[src/rtl/r4_pkg.sv]
// rtl/r4_pkg.sv - shared states, constants and sample type for the radix-4 butterfly sequencer
package r4_pkg;

  localparam int R4_N       = 4;
  localparam int SEL_EN_BIT = 2;
  localparam int R4_W       = 4;

  typedef enum logic [2:0] {
    IDLE,
    LOAD,
    SETTLE,
    CAPTURE,
    DRAIN
  } r4_state_t;

  typedef struct packed {
    logic [R4_W-1:0] re;
    logic [R4_W-1:0] im;
  } cplx_t;

endpackage

[src/rtl/r4_result_buf.sv]
// rtl/r4_result_buf.sv - four-entry complex result store, one write port and one read port
module r4_result_buf
  import r4_pkg::*;
#(
  parameter int W = 4
) (
  input  logic         clk,
  input  logic         rst,
  input  logic         wr_en,
  input  logic [1:0]   wr_idx,
  input  logic [W-1:0] wr_re,
  input  logic [W-1:0] wr_im,
  input  logic [1:0]   rd_idx,
  output logic [W-1:0] rd_re,
  output logic [W-1:0] rd_im
);

  typedef struct packed {
    logic [W-1:0] re;
    logic [W-1:0] im;
  } cplx_w_t;

  cplx_w_t mem [R4_N];

  always_ff @(posedge clk or posedge rst) begin
    if (rst) begin
      for (int i = 0; i < R4_N; i++) begin
        mem[i] <= '0;
      end
    end else if (wr_en) begin
      mem[wr_idx] <= {wr_re, wr_im};
    end
  end

  assign rd_re = mem[rd_idx].re;
  assign rd_im = mem[rd_idx].im;

endmodule

[src/rtl/r4_butter_seq.sv]
// rtl/r4_butter_seq.sv - loads four samples, steps the butterfly select lines, returns four results
module r4_butter_seq #(
  parameter int W      = 4,
  parameter int SETTLE = 1
) (
  input  logic         wb_clk_i,
  input  logic         wb_rst_i,
  input  logic         start,
  input  logic         abort,
  input  logic         in_valid,
  output logic         in_ready,
  input  logic [W-1:0] in_re,
  input  logic [W-1:0] in_im,
  output logic [W-1:0] xr0,
  output logic [W-1:0] xr1,
  output logic [W-1:0] xr2,
  output logic [W-1:0] xr3,
  output logic [W-1:0] xi0,
  output logic [W-1:0] xi1,
  output logic [W-1:0] xi2,
  output logic [W-1:0] xi3,
  output logic [2:0]   sel,
  input  logic [W-1:0] Xr,
  input  logic [W-1:0] Xi,
  output logic         out_valid,
  input  logic         out_ready,
  output logic [W-1:0] out_re,
  output logic [W-1:0] out_im,
  output logic [1:0]   out_idx,
  output logic         busy,
  output logic         done
);

  // The SETTLE parameter shadows the state name, so that state is always package-qualified.
  import r4_pkg::r4_state_t;
  import r4_pkg::IDLE;
  import r4_pkg::LOAD;
  import r4_pkg::CAPTURE;
  import r4_pkg::DRAIN;
  import r4_pkg::R4_N;
  import r4_pkg::SEL_EN_BIT;

  localparam logic [3:0] SETTLE_LD = 4'(SETTLE);
  localparam logic [1:0] LAST_IDX  = 2'(R4_N - 1);

  typedef struct packed {
    logic [W-1:0] re;
    logic [W-1:0] im;
  } cplx_w_t;

  r4_state_t    state_q, state_d;
  logic [1:0]   cnt_q, cnt_d;
  logic [1:0]   k_q, k_d;
  logic [1:0]   ptr_q, ptr_d;
  logic [3:0]   wait_q, wait_d;
  logic         op_we, cap_we, done_d;
  logic [2:0]   sel_d;
  logic [W-1:0] rd_re, rd_im;
  cplx_w_t      op_q [R4_N];

  always_comb begin
    state_d = state_q;
    cnt_d   = cnt_q;
    k_d     = k_q;
    ptr_d   = ptr_q;
    wait_d  = wait_q;
    op_we   = 1'b0;
    cap_we  = 1'b0;
    done_d  = 1'b0;
    if (abort) begin
      state_d = IDLE;
      cnt_d   = '0;
      k_d     = '0;
      ptr_d   = '0;
      wait_d  = '0;
    end else begin
      unique case (state_q)
        IDLE: begin
          if (start) begin
            state_d = LOAD;
            cnt_d   = '0;
          end
        end
        LOAD: begin
          if (in_valid && in_ready) begin
            op_we = 1'b1;
            cnt_d = cnt_q + 2'd1;
            if (cnt_q == LAST_IDX) begin
              k_d     = '0;
              wait_d  = SETTLE_LD;
              state_d = (SETTLE_LD == 4'd0) ? CAPTURE : r4_pkg::SETTLE;
            end
          end
        end
        r4_pkg::SETTLE: begin
          wait_d = (wait_q == 4'd0) ? 4'd0 : wait_q - 4'd1;
          if (wait_q <= 4'd1) state_d = CAPTURE;
        end
        CAPTURE: begin
          cap_we = 1'b1;
          if (k_q != LAST_IDX) begin
            k_d     = k_q + 2'd1;
            wait_d  = SETTLE_LD;
            state_d = (SETTLE_LD == 4'd0) ? CAPTURE : r4_pkg::SETTLE;
          end else begin
            ptr_d   = '0;
            state_d = DRAIN;
          end
        end
        DRAIN: begin
          if (out_valid && out_ready) begin
            ptr_d = ptr_q + 2'd1;
            if (ptr_q == LAST_IDX) begin
              done_d  = 1'b1;
              state_d = IDLE;
            end
          end
        end
        default: state_d = IDLE;
      endcase
    end
  end

  // Select is enabled only while the butterfly result is being settled or captured.
  always_comb begin
    sel_d = '0;
    if (state_d == r4_pkg::SETTLE || state_d == CAPTURE) begin
      sel_d[SEL_EN_BIT] = 1'b1;
      sel_d[1:0]        = k_d;
    end
  end

  always_ff @(posedge wb_clk_i or posedge wb_rst_i) begin
    if (wb_rst_i) begin
      state_q <= IDLE;
      cnt_q   <= '0;
      k_q     <= '0;
      ptr_q   <= '0;
      wait_q  <= '0;
    end else begin
      state_q <= state_d;
      cnt_q   <= cnt_d;
      k_q     <= k_d;
      ptr_q   <= ptr_d;
      wait_q  <= wait_d;
    end
  end

  always_ff @(posedge wb_clk_i or posedge wb_rst_i) begin
    if (wb_rst_i) begin
      for (int i = 0; i < R4_N; i++) begin
        op_q[i] <= '0;
      end
    end else if (op_we) begin
      op_q[cnt_q] <= {in_re, in_im};
    end
  end

  // Every handshake and data output is a flop fed from the next-state decode.
  always_ff @(posedge wb_clk_i or posedge wb_rst_i) begin
    if (wb_rst_i) begin
      in_ready  <= 1'b0;
      out_valid <= 1'b0;
      busy      <= 1'b0;
      done      <= 1'b0;
      sel       <= '0;
      out_re    <= '0;
      out_im    <= '0;
      out_idx   <= '0;
    end else begin
      in_ready  <= (state_d == LOAD);
      out_valid <= (state_d == DRAIN);
      busy      <= (state_d != IDLE);
      done      <= done_d;
      sel       <= sel_d;
      out_re    <= (state_d == DRAIN) ? rd_re : '0;
      out_im    <= (state_d == DRAIN) ? rd_im : '0;
      out_idx   <= (state_d == DRAIN) ? ptr_d : '0;
    end
  end

  r4_result_buf #(.W(W)) u_result_buf (
    .clk    (wb_clk_i),
    .rst    (wb_rst_i),
    .wr_en  (cap_we),
    .wr_idx (k_q),
    .wr_re  (Xr),
    .wr_im  (Xi),
    .rd_idx (ptr_d),
    .rd_re  (rd_re),
    .rd_im  (rd_im)
  );

  assign xr0 = op_q[0].re;
  assign xr1 = op_q[1].re;
  assign xr2 = op_q[2].re;
  assign xr3 = op_q[3].re;
  assign xi0 = op_q[0].im;
  assign xi1 = op_q[1].im;
  assign xi2 = op_q[2].im;
  assign xi3 = op_q[3].im;

endmodule

[config.mk]
export PLATFORM = ihp-sg13g2
export DESIGN_NAME = r4_butter_seq
export DESIGN_NICKNAME = d
export VERILOG_FILES = /design/src/rtl/r4_pkg.sv /design/src/rtl/r4_result_buf.sv /design/src/rtl/r4_butter_seq.sv
export SDC_FILE = /design/constraint.sdc
export NUM_CORES = 1
export LEC_CHECK = 0
export BUFFER_PORTS_ARGS = -buffer_cell sg13g2_buf_4
export CORE_AREA = 18 18 146 149
export CTS_CLUSTER_DIAMETER = 80
export DETAILED_ROUTE_END_ITERATION = 12
export DIE_AREA = 0 0 164 167
export PLACE_DENSITY = 0.8
export SLEW_MARGIN = 20
export SYNTH_ARGS = -nofsm -noshare
export SYNTH_HDL_FRONTEND = slang
export SYNTH_SLANG_ARGS = --single-unit
[constraint.sdc]
create_clock -name wb_clk_i -period 4.9 [get_ports wb_clk_i]
set_input_delay 0.245 -clock wb_clk_i [delete_from_list [all_inputs] [get_ports wb_clk_i]]
set_output_delay 0.245 -clock wb_clk_i [all_outputs]
set_load 0.005 [all_outputs]
[ihp-sg13g2_excerpts/config.mk]
# Some lines of ihp-sg13g2/config.mk
# A value set with ?= is a default, which the design's own settings replace.
export DONT_USE_CELLS += \
sg13g2_lgcp_1 \
sg13g2_sighold \
sg13g2_slgcp_1 \
sg13g2_dfrbp_2
export CORE_MARGIN ?= 17.5
export PLACE_DENSITY ?= 0.65
export MIN_ROUTING_LAYER    ?= Metal2
export MAX_ROUTING_LAYER    ?= Metal5
[ihp-sg13g2_excerpts/tech.lef]
# Some lines of ihp-sg13g2/lef/sg13g2_tech.lef
LAYER Metal2
  TYPE ROUTING ;
  DIRECTION VERTICAL ;
  PITCH 0.48 ;
  WIDTH 0.20 ;
END Metal2
LAYER Metal3
  TYPE ROUTING ;
  DIRECTION HORIZONTAL ;
  PITCH 0.42 ;
  WIDTH 0.20 ;
END Metal3
LAYER Metal4
  TYPE ROUTING ;
  DIRECTION VERTICAL ;
  PITCH 0.48 ;
  WIDTH 0.20 ;
END Metal4
LAYER Metal5
  TYPE ROUTING ;
  DIRECTION HORIZONTAL ;
  PITCH 0.42 ;
  WIDTH 0.20 ;
END Metal5
# Some lines of ihp-sg13g2/lef/sg13g2_stdcell.lef
SITE CoreSite
  CLASS CORE ;
  SIZE 0.48 BY 3.78 ;
END CoreSite
[ihp-sg13g2_excerpts/setRC.tcl]
# Some lines of ihp-sg13g2/setRC.tcl
# Resistance in kohm and capacitance in pF, per um of wire. Final timing uses extracted values instead.
set_layer_rc -layer Metal2 -resistance 2.53519E-03 -capacitance 1.69121E-04
set_layer_rc -layer Metal3 -resistance 1.54329E-03 -capacitance 1.82832E-04
set_layer_rc -layer Metal4 -resistance 6.31424E-04 -capacitance 1.66454E-04
set_layer_rc -layer Metal5 -resistance 6.84051E-04 -capacitance 8.57431E-05
set_wire_rc -signal -resistance 2.07259E-03 -capacitance 1.73072E-04
set_wire_rc -clock -resistance 2.48603E-03 -capacitance 1.44812E-04
[ihp-sg13g2_excerpts/cells.lib]
/* Excerpt of the cell library that the flow read, with its values unchanged. Cells: for some kinds
   of gate, the type with the most total area after synthesis of run 1. Some cells of the worst
   setup path after layout of run 1 are included. Delay tables are given for some arcs of that path.
   Everything else is left out. */
/* ihp-sg13g2/lib/sg13g2_stdcell_typ_1p20V_25C.lib */
library (sg13g2_stdcell_typ_1p20V_25C) {
  delay_model : table_lookup;
  capacitive_load_unit (1,pf);
  leakage_power_unit : "1pW";
  time_unit : "1ns";
  voltage_unit : "1V";
  nom_temperature : 25;
  nom_voltage : 1.2;
  operating_conditions (sg13g2_stdcell_typ_1p20V_25C) {
    process : 1;
    temperature : 25;
    voltage : 1.2;
  }
  lu_table_template (TIMING_DELAY_7x7ds1) {
    variable_1 : input_net_transition;
    variable_2 : total_output_net_capacitance;
  }
  cell (sg13g2_buf_1) {
    area : 7.2576;
    pin (X) {
      direction : "output";
      function : "A";
      timing () {
        related_pin : "A";
        timing_sense : positive_unate;
        timing_type : combinational;
        cell_rise (TIMING_DELAY_7x7ds1) {
          index_1 ("0.0186, 0.0966, 0.174, 0.3294, 0.6408, 1.263, 2.5074");
          index_2 ("0.001, 0.0234, 0.039, 0.0648, 0.108, 0.18, 0.3");
          values ( \
            "0.0497009, 0.115315, 0.158891, 0.230819, 0.350969, 0.551218, 0.884669", \
            "0.0829743, 0.149228, 0.192875, 0.26469, 0.385024, 0.585176, 0.91895", \
            "0.103788, 0.170779, 0.214343, 0.286279, 0.406452, 0.606907, 0.940268", \
            "0.132908, 0.202704, 0.246186, 0.317797, 0.437829, 0.63809, 0.971759", \
            "0.172056, 0.249008, 0.292117, 0.363637, 0.483223, 0.683356, 1.01661", \
            "0.224761, 0.315172, 0.358203, 0.429152, 0.5489, 0.747993, 1.08054", \
            "0.295565, 0.406667, 0.45348, 0.525325, 0.64542, 0.845755, 1.1786" \
          );
        }
      }
    }
    pin (A) {
      direction : "input";
      capacitance : 0.00226339;
    }
  }
  cell (sg13g2_dfrbpq_1) {
    area : 48.9888;
    cell_leakage_power : 510.516;
    pin (Q) {
      direction : "output";
      function : "IQ";
    }
    pin (CLK) {
      direction : "input";
      capacitance : 0.00276968;
    }
    pin (D) {
      direction : "input";
      capacitance : 0.00141962;
    }
    pin (RESET_B) {
      direction : "input";
      capacitance : 0.00508666;
    }
    ff (IQ,IQN) {
      clear : "RESET_B'";
      clocked_on : "CLK";
      next_state : "D";
    }
  }
  cell (sg13g2_mux2_1) {
    area : 18.144;
    cell_leakage_power : 246.339;
    pin (X) {
      direction : "output";
      function : "(!S*A0)+(S*A1)";
    }
    pin (A0) {
      direction : "input";
      capacitance : 0.00278055;
    }
    pin (A1) {
      direction : "input";
      capacitance : 0.00288461;
    }
    pin (S) {
      direction : "input";
      capacitance : 0.00505031;
    }
  }
  cell (sg13g2_nand2_1) {
    area : 7.2576;
    cell_leakage_power : 81.2456;
    pin (Y) {
      direction : "output";
      function : "!(A*B)";
      timing () {
        related_pin : "B";
        timing_sense : negative_unate;
        timing_type : combinational;
        cell_fall (TIMING_DELAY_7x7ds1) {
          index_1 ("0.0186, 0.0966, 0.174, 0.3294, 0.6408, 1.263, 2.5074");
          index_2 ("0.001, 0.0234, 0.039, 0.0648, 0.108, 0.18, 0.3");
          values ( \
            "0.0350609, 0.128175, 0.191859, 0.297118, 0.473446, 0.766725, 1.25585", \
            "0.0596944, 0.16506, 0.229528, 0.335047, 0.5114, 0.805367, 1.2942", \
            "0.0739712, 0.196359, 0.264002, 0.370969, 0.547623, 0.84148, 1.33094", \
            "0.0923331, 0.247586, 0.323694, 0.43819, 0.618674, 0.913244, 1.40263", \
            "0.116725, 0.327295, 0.421046, 0.55329, 0.750662, 1.05624, 1.54838", \
            "0.151386, 0.445147, 0.56843, 0.735453, 0.970356, 1.31214, 1.83084", \
            "0.202186, 0.606791, 0.781096, 1.00635, 1.30755, 1.72415, 2.31785" \
          );
        }
      }
    }
    pin (A) {
      direction : "input";
      capacitance : 0.00288593;
    }
    pin (B) {
      direction : "input";
      capacitance : 0.00297812;
    }
  }
  cell (sg13g2_o21ai_1) {
    area : 9.072;
    cell_leakage_power : 126.64;
    pin (Y) {
      direction : "output";
      function : "!((A1+A2)*B1)";
    }
    pin (A1) {
      direction : "input";
      capacitance : 0.00337155;
    }
    pin (A2) {
      direction : "input";
      capacitance : 0.0033406;
    }
    pin (B1) {
      direction : "input";
      capacitance : 0.00320963;
    }
  }
}
== The excerpt's cells in the synthesized netlist of run 1 ==
{| class="wikitable"
|+ Cells by type
! cell !! number !! area of all instances (sq um)
|-
| dfrbpq_1 || 92 || 4507.0
|-
| mux2_1 || 68 || 1233.8
|-
| o21ai_1 || 36 || 326.6
|-
| nand2_1 || 26 || 188.7
|-
| buf_1 || 9 || 65.3
|-
| other types (26) || 121 || 1218.9
|-
| all cells || 352 || 7540.3
|}

== Worst setup path after layout of run 1, arc by arc ==
Extracted parasitics: loads include the wires, and delays are computed at the effective capacitance, not at the whole load.

* Path type: register -> register
* Clock arrival at the launching flip-flop: 0.3318 ns

{| class="wikitable"
|+ Arcs
! cell !! pins !! transitions !! input wire delay (ns) !! input transition (ns) !! fanout !! load capacitance (pF) !! cell delay (ns)
|-
| dfrbpq_1 || CLK -> Q || rise -> fall || 0.0000 || 0.0340 || 5 || 0.0179 || 0.2030
|-
| buf_1 || A -> X || fall -> fall || 0.0001 || 0.0627 || 8 || 0.0335 || 0.1493
|-
| nand2b_2 || A_N -> Y || fall -> fall || 0.0007 || 0.1093 || 4 || 0.0190 || 0.1676
|-
| nor4_2 || D -> Y || fall -> rise || 0.0001 || 0.0880 || 5 || 0.0285 || 0.2508
|-
| buf_1 || A -> X || rise -> rise || 0.0005 || 0.2895 || 8 || 0.0560 || 0.2840
|-
| buf_1 || A -> X || rise -> rise || 0.0007 || 0.2329 || 7 || 0.0373 || 0.2214
|-
| nand2_1 || B -> Y || rise -> fall || 0.0004 || 0.1580 || 1 || 0.0042 || 0.0880
|-
| o21ai_1 || B1 -> Y || fall -> rise || 0.0000 || 0.0511 || 1 || 0.0043 || 0.0488
|-
| mux2_1 || A1 -> X || rise -> rise || 0.0000 || 0.1119 || 1 || 0.0076 || 0.1336
|}

* Arrival: 1.8811 ns
* Data required time: 5.1132 ns
* Setup slack: 3.2321 ns

==> results of run 1 <==
## cells by family after synthesis
logic type	count (synthesis)
AOI/OAI and AO/OA	61
xor gates and xnor gates	2
buffers and inverters	38
DFF	92
muxes	68
and+or+nand+nor	91
## cell type report
cell class / count / area (um2)
inverter: 22 / 119.8
fill: 826 / 7392
sequential: 92 / 4507
timing repair buffer: 101 / 1241
multi-input combinational: 222 / 2736
clock buffer: 17 / 391.9
clock inverter: 4 / 21.77
## power groups by stage
stage | Sequential [W] | Clock (W) | Combinational, W
floorplan | 0.00106 | 0 | 0.0000305
global placement | 0.00105 | 0 | 0.0000741
finish | 0.00104 | 0.000430 | 0.0000753
detailed placement | 0.00105 | 0 | 0.0000758
CTS | 0.00104 | 0.000439 | 0.0000764
global route | 0.00104 | 0.000468 | 0.0000815
## layer usage
| layer | GRT usage, % | wire length, um |
|---|---|---|
| Metal2 | 17.10 | 7220 |
| Metal3 | 10.42 | 5806 |
| Metal4 | 0.2445 | 368 |
| Metal5 | 0 | 8 |
## per-stage QoR
stage / util (%) / power, W / setup WS, ps
global route: 54.95 / 0.001594 / 3062
CTS: 54.95 / 0.001559 / 3227
finish: 54.95 / 0.001550 / 3232
detailed placement: 52.43 / 0.001130 / 3258
global placement: 52.43 / 0.001128 / 3349
floorplan: - / 0.001086 / 2859
## worst max-delay path: stages, from the launching register on
cell and delay (ps):
dfrbpq_1 200, buf_1 150, nand2b_2 170, nor4_2 250, buf_1 280, buf_1 220
nand2_1 90, o21ai_1 50, mux2_1 130
## sequential cells by signal, summed over array words and instances, names as in the netlist, 2 cells and up
signal,count
xi2,4
sel,3
xi1,4
out_im,4
u_result_buf.mem,32
ptr_q,2
xr0,4
cnt_q,2
out_re,4
k_q,2
xr2,4
xr3,4
out_idx,2
xr1,4
xi3,4
wait_q,4
xi0,4
## placed cells by master, fill, tap and decap left out, drive strengths merged
master / n
mux2: 68
or3: 1
and2: 7
nor2: 15
a21o: 4
nand4: 1
buf: 118
o21ai: 36
nor3: 7
and3: 2
nand2: 26
dfrbpq: 92
a221oi: 2
nand3b: 2
a22oi: 10
inv: 26
nor2b: 5
and4: 1
nor4: 7
nand3: 12
a21oi: 9
nand2b: 5
xnor2: 2
## worst min path at each step
stage                    from                   end  slack [ps]  depth (start not counted)
global placement    wait_q[3]             wait_q[3]         280                          2
global route            Xr[1]  u_result_buf.mem[21]          60                          3
floorplan           wait_q[3]             wait_q[3]         270                          2
CTS                     Xi[2]  u_result_buf.mem[18]          70                          3
detailed placement  wait_q[3]             wait_q[3]         300                          2
finish                  abort                k_q[0]          80                          2
==> impl_metrics.py, run 1 <==
metrics = {
    "outcome": {
        "status": "finished, violations left",
        "violations": "fanout limit",
    },
    "global_route": {
        "grt_pass1_vias": 3089,
        "antenna_found_initial": 0,
        "grt_pass1_wl_um": 20890,
        "grt_use_total_pct": 6.770,
        "grt_max_degree": 17,
        "grt_overflow": 0,
    },
    "critical_path": {
        "endpoint": "out_re[3]",
        "critPathKind": "flip-flop to flip-flop",
        "r2r-start": "out_valid",
        "r2r_setup_slack_ps": 3230,
        "worstRegToRegCells": 8,
        "r2r-end": "out_re[3]",
        "cp-start-kind": "flip-flop",
        "required_ps": 5110,
        "critPathMaxFanout": 8,
        "crit_start": "out_valid",
        "cp.arrival_ps": 1880,
        "worstSetupEndpointType": "flip-flop",
    },
    "clock_network": {
        "cts_setup_buffers": 0,
        "cts_tree": "built",
        "cts_made_buffers": 17,
        "clk_latency_ps": 340,
        "clk_pin_slew_ps": 30,
        "holdBufCountCts": 0,
        "htree_levels": 4,
        "root_buffer": "buf_4",
        "post_cts_resized": 0,
        "clock_sinks": 92,
        "cts_buffer_depth": 2,
    },
    "placement": {
        "io_buffers": 70,
        "gp_congestion": 0.4703,
        "dpl.cell_count": 437,
        "place_area_mm2": 0.008604,
        "hpwlAfterDp_um": 10310,
    },
    "power": {
        "intPower_w": 0.001325,
        "p_switching_w": 0.0002244,
        "p_leak_nw": 531.4,
        "p_seq_share_pct": 67.4,
        "p_comb_share_pct": 4.9,
        "swShare_pct": 14.48,
        "clkPwrFrac_pct": 27.8,
        "powerDensity_mw_per_mm2": 171.8,
        "vdd_drop_max_mv": 2.679,
    },
    "route": {
        "drt_first_iter_violations": 191,
        "wl_per_cell_um": 29.26,
        "drt_pass1_iterations": 4,
        "drt-vias-per-instance": 6.286,
        "wirelength_um": 13400,
        "drc": 0,
        "num_vias": 2879,
        "ant_nets": 0,
    },
    "synth": {
        "yosysTopAreaCell": "dfrbpq_1",
        "synth_mux_area_share_pct": 16.36,
        "ys_ff_latch": 92,
        "synth_area_per_cell_um2": 21.42,
        "synth_area_mm2": 0.007541,
        "synth_xor_area_share_pct": 0.3850,
        "yosys_warnings": 1,
        "synth_common_cells": "92 x dfrbpq_1, 68 x mux2_1, 36 x o21ai_1",
        "yosysMostFrequentCell": "dfrbpq_1",
        "synth_cell_types": 31,
        "syn_nets": 374,
        "synth_comb_area_leader": "multiplexers",
        "ys_seq_area_share_pct": 59.77,
        "ys.flop_type": "dfrbpq_1",
        "synth.area.top_cells": "dfrbpq_1 60%, mux2_1 16%, o21ai_1 4.3%",
        "synth_compound_area_share_pct": 7.984,
        "yosysTopAreaCellShare_pct": 59.77,
        "synthCells": 352,
        "yosys.area_share.simple_pct": 11.55,
    },
    "floorplan": {
        "start_util_pct": 45.95,
        "core_mm2": 0.01641,
        "die_x_um": 164,
        "n_tap_cell": 0,
        "die_height_um": 167,
        "ios": 71,
        "core.rowCount": 34,
        "dieArea_mm2": 0.02739,
    },
    "timing": {
        "slew_headroom_pct": 77.72,
        "holdWs_ps": 78.79,
        "worstMarginPinSlew_ps": 558.6,
        "hold_violations": 0,
        "fanout_violations": 1,
        "rsz0062_at_grt": "no",
        "fin_crit_ps": 1668,
        "fin_tns_setup_ps": 0,
        "finalSetupViolations": 0,
        "fmax_mhz": 599.6,
        "slew_viol_final": 0,
        "fin_worst_skew_ps": 6.314,
        "fin_crit_sh_pct": 34.04,
    },
    "cells_and_area": {
        "final_cells": 458,
        "areaGrowthSynthToFinish_pct": 19.59,
        "drive_gt1_share_pct": 21.40,
        "design_area_mm2": 0.009018,
        "finalNetCount": 478,
        "antenna_cells": 0,
    },
    "run": {
        "drv_cap": 0,
    },
    "worst_hold_path": {
        "hold_class": "input pin to flip-flop",
    },
}
Note: power is estimated with default switching activity, not from simulation.
==> run 2, diff against run 1 <==
--- a/config.mk
+++ b/config.mk
@@ -10,7 +10,7 @@
 export CTS_CLUSTER_DIAMETER = 80
 export DETAILED_ROUTE_END_ITERATION = 12
 export DIE_AREA = 0 0 164 167
-export PLACE_DENSITY = 0.8
+export PLACE_DENSITY = 0.83
 export SLEW_MARGIN = 20
 export SYNTH_ARGS = -nofsm -noshare
 export SYNTH_HDL_FRONTEND = slang
==> constraint.sdc (replaced) <==
create_clock -name wb_clk_i -period 1.5 [get_ports wb_clk_i]
set_input_delay 0.075 -clock wb_clk_i [delete_from_list [all_inputs] [get_ports wb_clk_i]]
set_output_delay 0.075 -clock wb_clk_i [all_outputs]
set_load 0.005 [all_outputs]
==> run 2 against run 1 <==
Compared with the run above: the run still ends with fanout limit unresolved; first-iteration DRC count shrank 17%; non-clock buffer count rose by 31; routed wire length is 4.6% higher; critical path type unchanged; register-to-register slack got worse by 3100 ps; flip-flop and latch count stayed put; count of clock-buffer cells in the layout did not move; fmax grew 25%; global-route usage is 0.35 points higher; combinational power grew to 3.7 times the previous value; critical path depth fell by 3; utilization rose by 2.6 points; largest cell class unchanged.
==> impl_metrics.py, run 2 (synthesis gave the netlist of run 1 again) <==
metrics = {
    "outcome": {
        "status": "finished, violations left",
        "violations": "fanout limit",
    },
    "placement": {
        "hpwlAfterDp_um": 10780,
        "io_buffers": 70,
        "place_area_mm2": 0.008729,
        "gp_congestion": 0.4543,
    },
    "clock_network": {
        "root_buffer": "buf_4",
        "htree_levels": 4,
        "post_cts_resized": 0,
        "cts_tree": "built",
        "clock_sinks": 92,
        "holdBufCountCts": 18,
        "clk_latency_ps": 330,
        "cts_setup_buffers": 0,
        "cts_made_buffers": 17,
        "clk_pin_slew_ps": 40,
        "cts_buffer_depth": 2,
    },
    "route": {
        "num_vias": 3070,
        "drt-vias-per-instance": 6.278,
        "wl_per_cell_um": 28.66,
        "drt_pass1_iterations": 4,
        "drt_first_iter_violations": 158,
        "ant_nets": 0,
        "drc": 0,
        "wirelength_um": 14010,
    },
    "timing": {
        "fin_tns_setup_ps": 0,
        "worstMarginPinSlew_ps": 416.7,
        "fin_worst_skew_ps": 8.590,
        "fanout_violations": 1,
        "hold_violations": 0,
        "rsz0062_at_grt": "no",
        "fin_crit_sh_pct": 88.74,
        "slew_headroom_pct": 83.38,
        "fin_crit_ps": 1331,
        "slew_viol_final": 0,
        "fmax_mhz": 751.2,
        "finalSetupViolations": 0,
    },
    "critical_path": {
        "critPathMaxFanout": 7,
        "required_ps": 1720,
        "cp.arrival_ps": 1550,
        "cp-start-kind": "flip-flop",
        "critPathKind": "flip-flop to flip-flop",
        "worstSetupEndpointType": "flip-flop",
        "r2r_setup_slack_ps": 170,
    },
    "floorplan": {
        "start_util_pct": 45.95,
        "core_mm2": 0.01641,
        "dieArea_mm2": 0.02739,
        "die_x_um": 164,
        "die_height_um": 167,
        "core.rowCount": 34,
        "ios": 71,
        "n_tap_cell": 0,
    },
    "run": {
        "drv_cap": 0,
    },
    "global_route": {
        "grt_use_total_pct": 7.125,
        "antenna_found_initial": 0,
        "grt_pass1_vias": 3262,
        "grt_max_degree": 17,
        "grt_overflow": 0,
        "grt_pass1_wl_um": 22390,
    },
    "worst_hold_path": {
        "hold_class": "input pin to flip-flop",
    },
    "cells_and_area": {
        "design_area_mm2": 0.009437,
        "register_area_mm2": 0.004507,
        "antenna_cells": 0,
        "top_register": "u_result_buf.mem",
        "drive_gt1_share_pct": 21.88,
        "largest_register_ffs": 32,
        "fillerInstances": 779,
        "mostFrequentLayoutCells": "92 x dfrbpq_1, 71 x buf_4, 68 x mux2_1, 36 x o21ai_1, 36 x buf_1",
        "finalNetCount": 509,
        "mostFrequentLayoutCell": "dfrbpq_1",
        "areaGrowthSynthToFinish_pct": 25.14,
        "multi_input_area_mm2": 0.002736,
    },
    "power": {
        "p_leak_nw": 516.4,
        "powerDensity_mw_per_mm2": 540.0,
        "vdd_drop_max_mv": 6.721,
    },
}
[run 2: layout make-up]
cell class | instances | share of cell area, %
sequential | 92 | 47.76
multi-input combinational | 222 | 28.99
timing repair buffer | 132 | 17.57
clock buffer | 17 | 4.153
inverter | 22 | 1.288
clock inverter | 4 | 0.2307
[run 2: through the flow]
step	instances	utilization [%]	power [W]	hold slack, ps	setup WS, ps
3_5_place_dp	450	53.20	0.003700	250.8	173.8
5_1_grt	489	57.51	0.005225	97.83	65.33
6_report	489	57.51	0.005096	78.58	168.9
4_1_cts	489	57.51	0.005121	58.17	173.9
2_1_floorplan	352	-	0.003539	170.6	331.9
3_3_place_gp	450	53.20	0.003689	249.7	270.2
[run 2: metal layers]
layer | wire [um] | part of all wire [%] | global-route usage [%] | up-vias
Metal1 | - | - | - | 1583
Metal2 | 7712 | 55 | 18.36 | 1416
Metal3 | 5986 | 43 | 10.88 | 71
Metal4 | 315 | 2.2 | 0 | 0
Metal5 | 0 | 0 | 0 | -
[run 2: worst max-delay path, stage by stage, from the launching register on]
cell	delay, ps
dfrbpq_1	250
nand2_1	160
nor4_2	230
buf_1	230
buf_1	160
mux2_1	180
[run 2: final timing paths]
check                                     start                   end  cells after the start
min in group asynchronous              wb_rst_i                xi2[2]                      3
max                                      k_q[0]   u_result_buf.mem[4]                      5
min                                    in_valid              cnt_q[0]                      5
min reg2reg                u_result_buf.mem[16]  u_result_buf.mem[16]                      2
max in group asynchronous              wb_rst_i                xi0[0]                      5
max reg2reg                              k_q[0]   u_result_buf.mem[4]                      5
[run 2: report_power, final]
| group | internal (W) | switching, W |
|---|---|---|
| Clock | 0.000811 | 0.000591 |
| Combinational | 0.000163 | 0.000118 |
| Sequential | 0.00338 | 0.0000327 |
| Total | 0.00435 | 0.000741 |
